===== src/rtl/des_dec_keysched.sv =====
// rtl/des_dec_keysched.sv - sequential DES round-key generator (encrypt or decrypt order)
//
// Takes one 64-bit DES key and applies PC-1. It then emits the 16 PC-2 round
// subkeys one per sk_valid/sk_ready beat.
//   clk, rst          : rising-edge clock, synchronous active-high reset
//   key_in, decrypt   : key (bit 1 = MSB) and direction, qualified by key_valid
//   key_valid/ready   : key handshake; ready only while idle
//   sk_out            : current 48-bit subkey (bit 1 = MSB), PC-2 of {C,D}
//   sk_idx            : DES round number of sk_out minus one
//   sk_valid/ready    : subkey handshake
//   sk_last           : marks the 16th subkey of a key
// Encrypt order is K1..K16, produced by left rotations.
// Decrypt order is K16..K1, produced by right rotations starting from C0/D0.
// C0/D0 serve as the start point because C16 = C0 and D16 = D0.

module des_dec_keysched #(
  parameter int NROUNDS = 16
) (
  input  logic        clk,
  input  logic        rst,
  input  logic [1:64] key_in,
  input  logic        decrypt,
  input  logic        key_valid,
  output logic        key_ready,
  output logic [1:48] sk_out,
  output logic [3:0]  sk_idx,
  output logic        sk_valid,
  input  logic        sk_ready,
  output logic        sk_last
);

  localparam logic [3:0] LAST = 4'(NROUNDS - 1);

  localparam int PC1_TAB [56] = '{
    57, 49, 41, 33, 25, 17,  9,
     1, 58, 50, 42, 34, 26, 18,
    10,  2, 59, 51, 43, 35, 27,
    19, 11,  3, 60, 52, 44, 36,
    63, 55, 47, 39, 31, 23, 15,
     7, 62, 54, 46, 38, 30, 22,
    14,  6, 61, 53, 45, 37, 29,
    21, 13,  5, 28, 20, 12,  4
  };

  localparam int PC2_TAB [48] = '{
    14, 17, 11, 24,  1,  5,
     3, 28, 15,  6, 21, 10,
    23, 19, 12,  4, 26,  8,
    16,  7, 27, 20, 13,  2,
    41, 52, 31, 37, 47, 55,
    30, 40, 51, 45, 33, 48,
    44, 49, 39, 56, 34, 53,
    46, 42, 50, 36, 29, 32
  };

  typedef enum logic {IDLE, EMIT} state_t;

  state_t      state;
  logic [1:28] c;
  logic [1:28] d;
  logic [3:0]  cnt;
  logic        dir;
  logic [1:56] pc1_key;

  function automatic logic [1:56] pc1(input logic [1:64] k);
    logic [1:56] r;
    r = '0;
    for (int i = 0; i < 56; i++) r[i+1] = k[PC1_TAB[i]];
    return r;
  endfunction

  function automatic logic [1:48] pc2(input logic [1:56] cd);
    logic [1:48] r;
    r = '0;
    for (int i = 0; i < 48; i++) r[i+1] = cd[PC2_TAB[i]];
    return r;
  endfunction

  // True when round i uses a 2-bit shift; rounds 1, 2, 9 and 16 shift by 1.
  function automatic logic two_shift(input int i);
    return !(i == 1 || i == 2 || i == 9 || i == 16);
  endfunction

  // Bit 1 is the MSB, so a left rotation moves bit 1 to the bottom.
  function automatic logic [1:28] rotl(input logic [1:28] v, input logic two);
    return two ? {v[3:28], v[1:2]} : {v[2:28], v[1]};
  endfunction

  function automatic logic [1:28] rotr(input logic [1:28] v, input logic two);
    return two ? {v[27:28], v[1:26]} : {v[28], v[1:27]};
  endfunction

  assign pc1_key = pc1(key_in);

  always_ff @(posedge clk) begin
    if (rst) begin
      state <= IDLE;
      c     <= '0;
      d     <= '0;
      cnt   <= '0;
      dir   <= 1'b0;
    end else begin
      case (state)
        IDLE: begin
          if (key_valid) begin
            dir   <= decrypt;
            cnt   <= '0;
            state <= EMIT;
            if (decrypt) begin
              c <= pc1_key[1:28];
              d <= pc1_key[29:56];
            end else begin
              // The first encrypt subkey needs C1/D1, so round 1's shift happens here.
              c <= rotl(pc1_key[1:28], 1'b0);
              d <= rotl(pc1_key[29:56], 1'b0);
            end
          end
        end
        EMIT: begin
          if (sk_ready) begin
            if (cnt == LAST) begin
              state <= IDLE;
            end else begin
              cnt <= cnt + 4'd1;
              if (dir) begin
                // Undo round (16-cnt)'s shift to step from C(16-cnt) back to C(15-cnt).
                c <= rotr(c, two_shift(16 - int'(cnt)));
                d <= rotr(d, two_shift(16 - int'(cnt)));
              end else begin
                c <= rotl(c, two_shift(int'(cnt) + 2));
                d <= rotl(d, two_shift(int'(cnt) + 2));
              end
            end
          end
        end
        default: state <= IDLE;
      endcase
    end
  end

  assign key_ready = (state == IDLE);
  assign sk_valid  = (state == EMIT);
  assign sk_last   = (state == EMIT) && (cnt == LAST);
  assign sk_idx    = dir ? (LAST - cnt) : cnt;
  assign sk_out    = pc2({c, d});

endmodule

===== config.mk =====
export PLATFORM = ihp-sg13g2
export DESIGN_NAME = des_dec_keysched
export DESIGN_NICKNAME = d
export VERILOG_FILES = /design/src/rtl/des_dec_keysched.sv
export SDC_FILE = /design/constraint.sdc
export NUM_CORES = 1
export LEC_CHECK = 0
export BUFFER_PORTS_ARGS = -buffer_cell sg13g2_buf_4
export CORE_UTILIZATION = 35
export CTS_CLUSTER_DIAMETER = 30
export DETAILED_ROUTE_END_ITERATION = 10
export PLACE_DENSITY = 0.51
export SETUP_SLACK_MARGIN = 0.5
export SLEW_MARGIN = 20
export SYNTH_ARGS = -nofsm -noshare
export SYNTH_HDL_FRONTEND = slang
export SYNTH_SLANG_ARGS = --single-unit

===== constraint.sdc =====
create_clock -name clk -period 2.3 [get_ports clk]
set_input_delay 0 -clock clk [delete_from_list [all_inputs] [get_ports clk]]
set_output_delay 0 -clock clk [all_outputs]
set_load 0.01 [all_outputs]

# --- After elaboration in Yosys (flattened, before gate mapping) ---
# Index checks and enable logic that the tools add are counted.
# W data, S select, Z words.
op_classes:
  add_sub_neg: 4
  eq_ne: 12
  n_mux: 25
  bitwise: 1
  reduce_logical: 9
ops:
  columns: ["op", "n"]
  rows:
  - ["$mux W28", 14]
  - ["$pmux W28 S2", 2]
  - ["$mux W4", 4]
  - ["$pmux W4 S2", 1]
  - ["$eq A6 B2 Y1 const B", 1]
  - ["$eq A6 B3 Y1 const B", 1]
  - ["$eq A6 B5 Y1 const B", 1]
  - ["$eq A6 B6 Y1 const B", 1]
  - ["$logic_or A1 B1 Y1", 6]
  - ["$ne A2 B2 Y1 const B", 3]
  - ["$sub A5 B4 Y6 const A", 1]
  - ["$add A4 B2 Y5 const B", 1]
  - ["$eq A5 B1 Y1 const B", 1]
  - ["$eq A5 B2 Y1 const B", 1]
  - ["$eq A5 B4 Y1 const B", 1]
  - ["$eq A5 B5 Y1 const B", 1]
  - ["$add A4 B1 Y4 const B", 1]
  - ["$eq A4 B4 Y1 const B", 1]
  - ["$sub A4 B4 Y4 const A", 1]
  - ["$mux W1", 3]
  - ["$reduce_and A3 Y1", 1]
  - ["$pmux W1 S2", 1]
  - ["$reduce_and A2 Y1", 1]
  - ["$logic_and A1 B1 Y1", 1]
  - ["$not A1 Y1", 1]
word_totals:
  reg_bits: 62
  in_bits: 69
  out_inout_bits: 55
  word_cells: 56

# --- Logic depth before layout (Yosys ltp) ---
# Gate-level depths: netlist of run 1.
logic_depth:
  word_depth: 10
  depth_mapped: 10
  depth_no_buf: 5

# --- Least setup slack after synthesis of run 1 ---
# No wires, ideal clock.
synth_timing:
  kind: "reg2reg"
  startpoint: "register state, in the netlist sk_valid"
  endpoint: "register c[26] in the netlist's numbering"
  setup_time_ns: 0.127
  arrival_ns: 1.090
  t_required_ns: 2.173
  path_slack_ns: 1.083
  stages_incl_launch_ff: 11
  n_path_buf: 5
  period_less_slack_ns: 1.217
  path_cell_list: "dfrbpq_1 buf_8 and2_1 buf_4 nand3_1 buf_2 buf_8 buf_4 a221oi_1 o21ai_1 o21ai_1"
synth_between:
  elab_chain_len: 3
  word_cells_on_any_way: 6
  classes_between: "3 x eq/ne; 1 x mux; 1 x bitwise; 1 x reduce/logical"
synth_rtl:
  columns: ["element", "line_no", "text"]
  rows:
  - ["start: declaration", "58", "state_t state;"]
  - ["start signal: assignment", "97", "state <= IDLE;"]
  - ["start signal: assignment", "108", "state <= EMIT;"]
  - ["start signal: assignment", "122", "state <= IDLE;"]
  - ["$not A1 Y1 (no line)", null, null]
  - ["$ne A2 B2 Y1 (no line)", null, null]
  - ["$reduce_and A3 Y1 (no line)", null, null]
  - ["end signal: assignment", "110", "c <= pc1_key[1:28];"]
  - ["end signal: assignment", "114", "c <= rotl(pc1_key[1:28], 1'b0);"]
  - ["end signal: assignment", "127", "c <= rotr(c, two_shift(16 - int'(cnt)));"]
  - ["end: declaration", "59", "logic [1:28] c;"]
# Several ways; a longest one is shown, not always the timed one.
# A chain may end at the register's enable or synchronous reset.

# --- Worst setup path in the final report of run 1 ---
layout_timing:
  startpoint: "register cnt[2]"
  endpoint: "register d[8] in the netlist's numbering"
layout_between:
  elab_chain_len: 10
  word_cells_on_any_way: 25
  classes_between: "2 x add/sub; 10 x eq/ne; 6 x mux; 7 x reduce/logical"
layout_rtl:
  columns: ["element", "line_no", "text"]
  rows:
  - ["start: declaration", "61", "logic [3:0] cnt;"]
  - ["start signal: assignment", "124", "cnt <= cnt + 4'd1;"]
  - ["$sub A5 B4 Y6 / $add A4 B2 Y5 (equally long branches)", "128, 131", null]
  - ["$eq A6 B2 Y1, or another cell as far along", "81", "return !(i == 1 || i == 2 || i == 9 || i == 16);"]
  - ["$logic_or A1 B1 Y1 (3 in series)", "81", null]
  - ["$mux W28 (on tied branches)", "90, 86", null]
  - ["$mux W28", "125", "if (dir) begin"]
  - ["$mux W28", "121", "if (cnt == LAST) begin"]
  - ["$mux W28", "120", "if (sk_ready) begin"]
  - ["$pmux W28 S2", "103", "case (state)"]
  - ["end signal: assignment", "111", "d <= pc1_key[29:56];"]
  - ["end signal: assignment", "128", "d <= rotr(d, two_shift(16 - int'(cnt)));"]
  - ["end signal: assignment", "131", "d <= rotl(d, two_shift(int'(cnt) + 2));"]
  - ["end: declaration", "60", "logic [1:28] d;"]
# Several ways; a longest one is shown, not always the timed one. The select of a mux whose other input is x is not followed.

==> impl_metrics.toml, run 1 <==
[sta]
skew_ps = 9.25
rsz0062_at_grt = "false"
fmax_ghz = 0.603
final_hold_viol_count = 0
holdWs_ps = 92.4
worstMarginPinSlew_ps = 343
fin_crit_sh_pct = 72.1
slew_headroom_pct = 86.3
drv_fanout = 1
slew_violations = 0
setup_viol_count_final = 0
setup_tns_ps = 0
finalCriticalPeriod_ps = 1660

[critical_path]
reg2reg_slack_ps = 640
path_buf_inv = 3
worstPathCellList = "buf_1 > nor4_2 > buf_1 > buf_1 > a22oi_1 > o21ai_1 > o21ai_1"
arrival_ps = 1840
slowest_delay_ps = 330
r2r-end = "d[8]"
worst_r2r_path_depth = 7
cp_slowest_cell = "nor4_2"
end_kind = "register"
cp_top_family = "buffers and inverters"
r2r_start = "cnt[2]"
worstSetupPathType = "reg2reg"
start_kind = "register"
cp_max_fo = 8
cpMostUsedCell = "buf_1"
crit_required_ps = 2480

[die]
fp.dieH_um = 223
fp.dieW_um = 223
io_pins = 124
core_um2 = 34800
nWellTaps = 0
dieArea_um2 = 49800
initial_core_util_pct = 35.7
std_cell_rows = 49

[layout]
nets = 1233
layout_commonest_cell = "o21ai_1"
num_antenna_cells = 0
area_delta_synth_final_pct = 21.2
mostFrequentLayoutCells = "o21ai_1, mux2_1, buf_4, nor2_1, buf_1"
drive_gt1_share_pct = 14.3
n_fill_cell = 2262
finalInstanceArea_um2 = 15000

[power]
ir_worst_vdd_mv = 3.56
leakagePower_nw = 1300
switchingPower_w = 0.000958
clkPwrFrac_pct = 36.2
p_sw_share_pct = 23.6
power_density_nw_per_um2 = 270
p_int_w = 0.00310
power_frac_seq_pct = 41.7
comb_power_share_pct = 22.1

[cts]
clk_path_buf_depth = 2
h-tree-depth = 4
clkTransAtPathRegs_ps = 30
cts_tree = "done"
cts_buffers = 17
clock_sinks = 62
insertion_delay_ps = 300
root_buffer = "buf_8"

[routing]
viasPerCell = 6.02
routed-via-count = 7002
wl_per_cell_um = 27.1
ant_nets = 0
drt_iter0_drc = 376
drc = 0
drt_wl_total_mm = 31.5
dr.pass1.iters = 4

[run_status]
violations = "fanout limit"
outcome = "finished with violations"

[global_routing]
grt_use_total_pct = 8.44
antenna_found_initial = 0
first_global_vias = 7483
grt_pass1_wl_mm = 49.6
grt_max_degree = 17
grt_overflow = 0

[placed_design]
place_area_um2 = 14100
port_buffers = 115
gp_congestion = 0.499
dpl.hpwl_mm = 24.9

[logic_synthesis]
syn_area_um2 = 12400
avgSynthCellArea_um2 = 12.7
yosysTopAreaCell = "dfrbpq_1"
ys_types = 35
ys_ff_latch = 62
ys_warn_count = 1
synth_area_leaders = "dfrbpq_1, mux2_1, o21ai_1"
synth_top_area_share_pct = 24.5
synth_seq_area_share_pct = 24.5
syn_inst = 979

[run]
cap_violations = 0

[hold_path]
min_to = "c[16]"
min_from = "key_in[59]"
hold_class = "in2reg"
hold_depth = 5
synth_stat cells, drive strengths merged:
cell	n
nor2	120
nor3	7
buf	144
and3	1
a221oi	50
or3	2
dfrbpq	62
a21oi	9
a21o	2
nor2b	8
nand4	1
xnor2	1
nand2b	52
nand2	53
xor2	4
nor4	2
or2	57
mux2	118
tiehi	1
nand3	3
a22oi	55
and2	4
inv	55
nand3b	2
o21ai	166
worst min-delay path: cells and delay by family:
kind	cells	cell delay, ps
compound gates	2	100
buf+inv	1	60
mux	1	110
simple gates	1	80
cells by family (layout without fill, tap and decap cells):
kind of cell / after synthesis / in the layout / share of synthesized area (%)
buffers and inverters: 199 / 323 / 13.1
xor gates and xnor gates: 5 / 5 / 0.585
other: 1 / 62 / 0.0585
AOI/OAI and AO/OA: 282 / 282 / 23.7
DFF: 62 / 62 / 24.5
and+or+nand+nor: 312 / 312 / 20.7
muxes: 118 / 118 / 17.3
metrics by stage:
step	power, W	std cells	worst slack (ps)	util (%)
after floorplan	0.00230	1040	1080	-
after CTS	0.00410	1161	551	43.1
final	0.00406	1164	641	43.3
after detailed placement	0.00260	1135	446	40.6
after global placement	0.00260	1135	456	40.6
after global routing	0.00426	1164	500	43.3
timing repair:
action                                  CTS  global route
hold buffers                              5             0
setup buffers                             2             3
endpoints found under the setup margin   41            28
endpoints found under the hold margin     7             0
resized for setup                         2             6
pin swaps                                 0             0
power groups by stage:
| stage | Clock [W] | Sequential (W) | Combinational [W] |
|---|---|---|---|
| after floorplan | 0 | 0.00165 | 0.000642 |
| after global placement | 0 | 0.00171 | 0.000885 |
| after detailed placement | 0 | 0.00171 | 0.000890 |
| after CTS | 0.00150 | 0.00170 | 0.000902 |
| after global routing | 0.00156 | 0.00171 | 0.000996 |
| final | 0.00147 | 0.00169 | 0.000899 |
registers in the layout, indices dropped and copies added (netlist names):
| name | flops |
|---|---|
| d | 28 |
| sk_valid | 1 |
| dir | 1 |
| c | 28 |
| cnt | 4 |
final cells by class:
| type | count | area [um2] | share of cell area, % |
|---|---|---|---|
| Multi-Input combinational cell | 717 | 7740 | 51.5 |
| Sequential cell | 62 | 3040 | 20.2 |
| Timing Repair Buffer | 249 | 2750 | 18.3 |
| Clock buffer | 17 | 749 | 4.98 |
| Tie cell | 62 | 450 | 2.99 |
| Inverter | 55 | 305 | 2.03 |
| Clock inverter | 2 | 10.9 | 0.0724 |
how the worst max path moves through the flow:
stage	from	to	cells after the start
floorplan	sk_valid	c[26]	10
global route	cnt[3]	c[26]	9
global placement	cnt[1]	d[17]	8
CTS	cnt[1]	d[18]	10
detailed placement	cnt[1]	d[19]	8
finish	cnt[2]	d[8]	7
layer usage:
layer   GRT usage, %  vias to the layer above  share of wire (%)  wire length, um
Metal5             0                        -              0.070               22
Metal4        0.0436                        2                1.6              515
Metal3          14.4                      124                 47            14900
Metal2          19.9                     3150                 51            16000
Metal1             -                     3726                  -                -
Note: power is estimated with default switching activity, not from simulation.
==> inputs of run 2 (changes only) <==
--- a/config.mk
+++ b/config.mk
@@ -5,11 +5,12 @@
 export SDC_FILE = /design/constraint.sdc
 export NUM_CORES = 1
 export LEC_CHECK = 0
+export ABC_AREA = 1
 export BUFFER_PORTS_ARGS = -buffer_cell sg13g2_buf_4
 export CORE_UTILIZATION = 35
 export CTS_CLUSTER_DIAMETER = 30
 export DETAILED_ROUTE_END_ITERATION = 10
-export PLACE_DENSITY = 0.51
+export PLACE_DENSITY = 0.54
 export SETUP_SLACK_MARGIN = 0.5
 export SLEW_MARGIN = 20
 export SYNTH_ARGS = -nofsm -noshare
==> constraint.sdc (replaced) <==
create_clock -name clk -period 1.4 [get_ports clk]
set_input_delay 0 -clock clk [delete_from_list [all_inputs] [get_ports clk]]
set_output_delay 0 -clock clk [all_outputs]
set_load 0.01 [all_outputs]
==> impl_metrics.toml, run 2 <==
[run_status]
outcome = "finished with violations"
violations = "fanout limit"

[cts]
cts_tree = "done"
clk_path_buf_depth = 2
root_buffer = "buf_8"
clock_sinks = 62
h-tree-depth = 4
cts_buffers = 17
insertion_delay_ps = 300
clkTransAtPathRegs_ps = 30

[critical_path]
reg2reg_slack_ps = 100
worstPathCellList = "buf_1 > nand3_1 > nand2_2 > nand2_2 > nand2_2 > buf_8 > buf_8 > nand2_1 > nand3_1 > nand3_1 > a21oi_2"
r2r_start = "cnt[1]"
path_buf_inv = 3
worst_r2r_path_depth = 11
start_kind = "register"
crit_required_ps = 1570
worstSetupPathType = "reg2reg"
arrival_ps = 1480
startpoint = "cnt[1]"
cp_max_fo = 8
r2r-end = "c[20]"
cp_slowest_cell = "dfrbpq_2"
cp_top_family = "simple AND/OR/NAND/NOR gates"
end_kind = "register"
cp-endpoint = "c[20]"
cp_num_cells = 11
slowest_delay_ps = 190

[layout]
drive_gt1_share_pct = 24.6
layout_commonest_cell = "nand3_1"
nets = 1180
finalInstanceArea_um2 = 14900
num_antenna_cells = 0
reg_top3 = "c (28), d (28), cnt (4)"
mostFrequentLayoutCells = "nand3_1, buf_4, a21oi_1, nand2_1, buf_1"
area_delta_synth_final_pct = 34.6

[routing]
routed-via-count = 6641
drt_wl_total_mm = 28.7
dr.pass1.iters = 5
viasPerCell = 5.98
drc = 0
drt_iter0_drc = 298
ant_nets = 0
wl_per_cell_um = 25.8

[logic_synthesis]
yosysTopAreaCell = "dfrbpq_1"
ys_types = 23
avgSynthCellArea_um2 = 12.6
synth_seq_area_share_pct = 27.5
syn_area_um2 = 11000
synthFlopType = "dfrbpq_1"
ys_ff_latch = 62
synth_area_leaders = "dfrbpq_1, nand3_1, a21oi_1"
syn_inst = 874
synth_top_area_share_pct = 27.5
ys_warn_count = 1
synth.most_common_cell = "nand3_1"
synth_commonest_cells = "nand3_1, a21oi_1, nand2_1, buf_1"

[die]
std_cell_rows = 46
fp.dieW_um = 213
nWellTaps = 0
fp.dieH_um = 213
dieArea_um2 = 45200
core_um2 = 30800
initial_core_util_pct = 35.8
io_pins = 124

[global_routing]
grt_overflow = 0
grt_pass1_wl_mm = 45.5
antenna_found_initial = 0
first_global_vias = 6906
grt_use_total_pct = 8.63
grt_max_degree = 17

[placed_design]
port_buffers = 115
dpl.hpwl_mm = 22.2
gp_congestion = 0.500
place_area_um2 = 13000

[hold_path]
hold_depth = 4
hold_class = "in2reg"

[sta]
fmax_ghz = 0.768
rsz0062_at_grt = "true"
final_hold_viol_count = 0
finalCriticalPeriod_ps = 1300
fin_crit_sh_pct = 93.0
slew_headroom_pct = 91.1
skew_ps = 11.7
setup_viol_count_final = 0
worstMarginPinSlew_ps = 223
drv_fanout = 1
slew_violations = 0

[power]
p_total_w = 0.00692
power_density_nw_per_um2 = 466
ir_worst_vdd_mv = 10.0
leakagePower_nw = 1090

[run]
cap_violations = 0
==> run 2: worst min-delay path by stage <==
stage / from / end / slack (ps)
3_5_place_dp: rst / sk_valid / 150
6_report: sk_ready / sk_valid / 6
5_1_grt: sk_ready / sk_valid / -5
2_1_floorplan: rst / cnt[3] / 60
4_1_cts: sk_ready / cnt[0] / -20
3_3_place_gp: rst / cnt[3] / 150
==> run 2: power breakdown <==
group / switching [W] / total (W) / internal [W]
combinational: 0.000808 / 0.00172 / 0.000912
sequential: 0.000185 / 0.00279 / 0.00260
clock: 0.000698 / 0.00241 / 0.00171
total: 0.00169 / 0.00692 / 0.00523
==> run 2: through the flow <==
step | TNS [ps] | hold slack [ps] | utilization (%) | worst slack [ps] | std cells
finish | 0 | 5.68 | 48.3 | 97.9 | 1111
global route | -92.1 | -5.40 | 48.3 | -22.1 | 1111
CTS | 0 | -19.9 | 46.9 | 97.7 | 1093
detailed placement | 0 | 146 | 42.2 | 34.5 | 1052
global placement | 0 | 148 | 42.2 | 73.5 | 1052
floorplan | 0 | 55.8 | - | 273 | 935
==> run 2: worst min-delay path, cell delays in order <==
cell      delay (ps)
buf_4             60
nand2_1           50
inv_1             80
a221oi_1          80
==> run 2: cell families (layout without fill, tap and decap cells) <==
family	after synthesis	after routing	synth area share [%]
flops	62	62	27.5
other cells	1	62	0.0657
compound gates	184	184	15.2
buf+inv	156	332	15.9
xor+xnor	4	4	0.526
simple gates	417	417	32.6
mux	50	50	8.22
==> run 2: repair_timing <==
| item | CTS | global route |
|---|---|---|
| hold buffers | 2 | 5 |
| endpoints found under the hold margin | 4 | 5 |
| setup endpoints to repair | 65 | 66 |
| resized for setup | 74 | 38 |
| setup buffers | 20 | 13 |
| pin swaps | 17 | 24 |
==> run 2: per-layer routing <==
metal / global-route usage (%) / routed length [um] / up-vias
Metal5: 0 / 19 / -
Metal3: 14.7 / 13500 / 124
Metal2: 20.4 / 14600 / 3029
Metal1: - / - / 3481
Metal4: 0 / 621 / 7
==> run 2: area by class of cell <==
type                    instances  area [um2]
inverters                      15         102
fillers                      1931       15900
clock buffers                  17         749
repair buffers                298        4150
multi-input cells             655        6350
tie cells                      62         450
flip-flops and latches         62        3040
clock inverters                 2        10.9
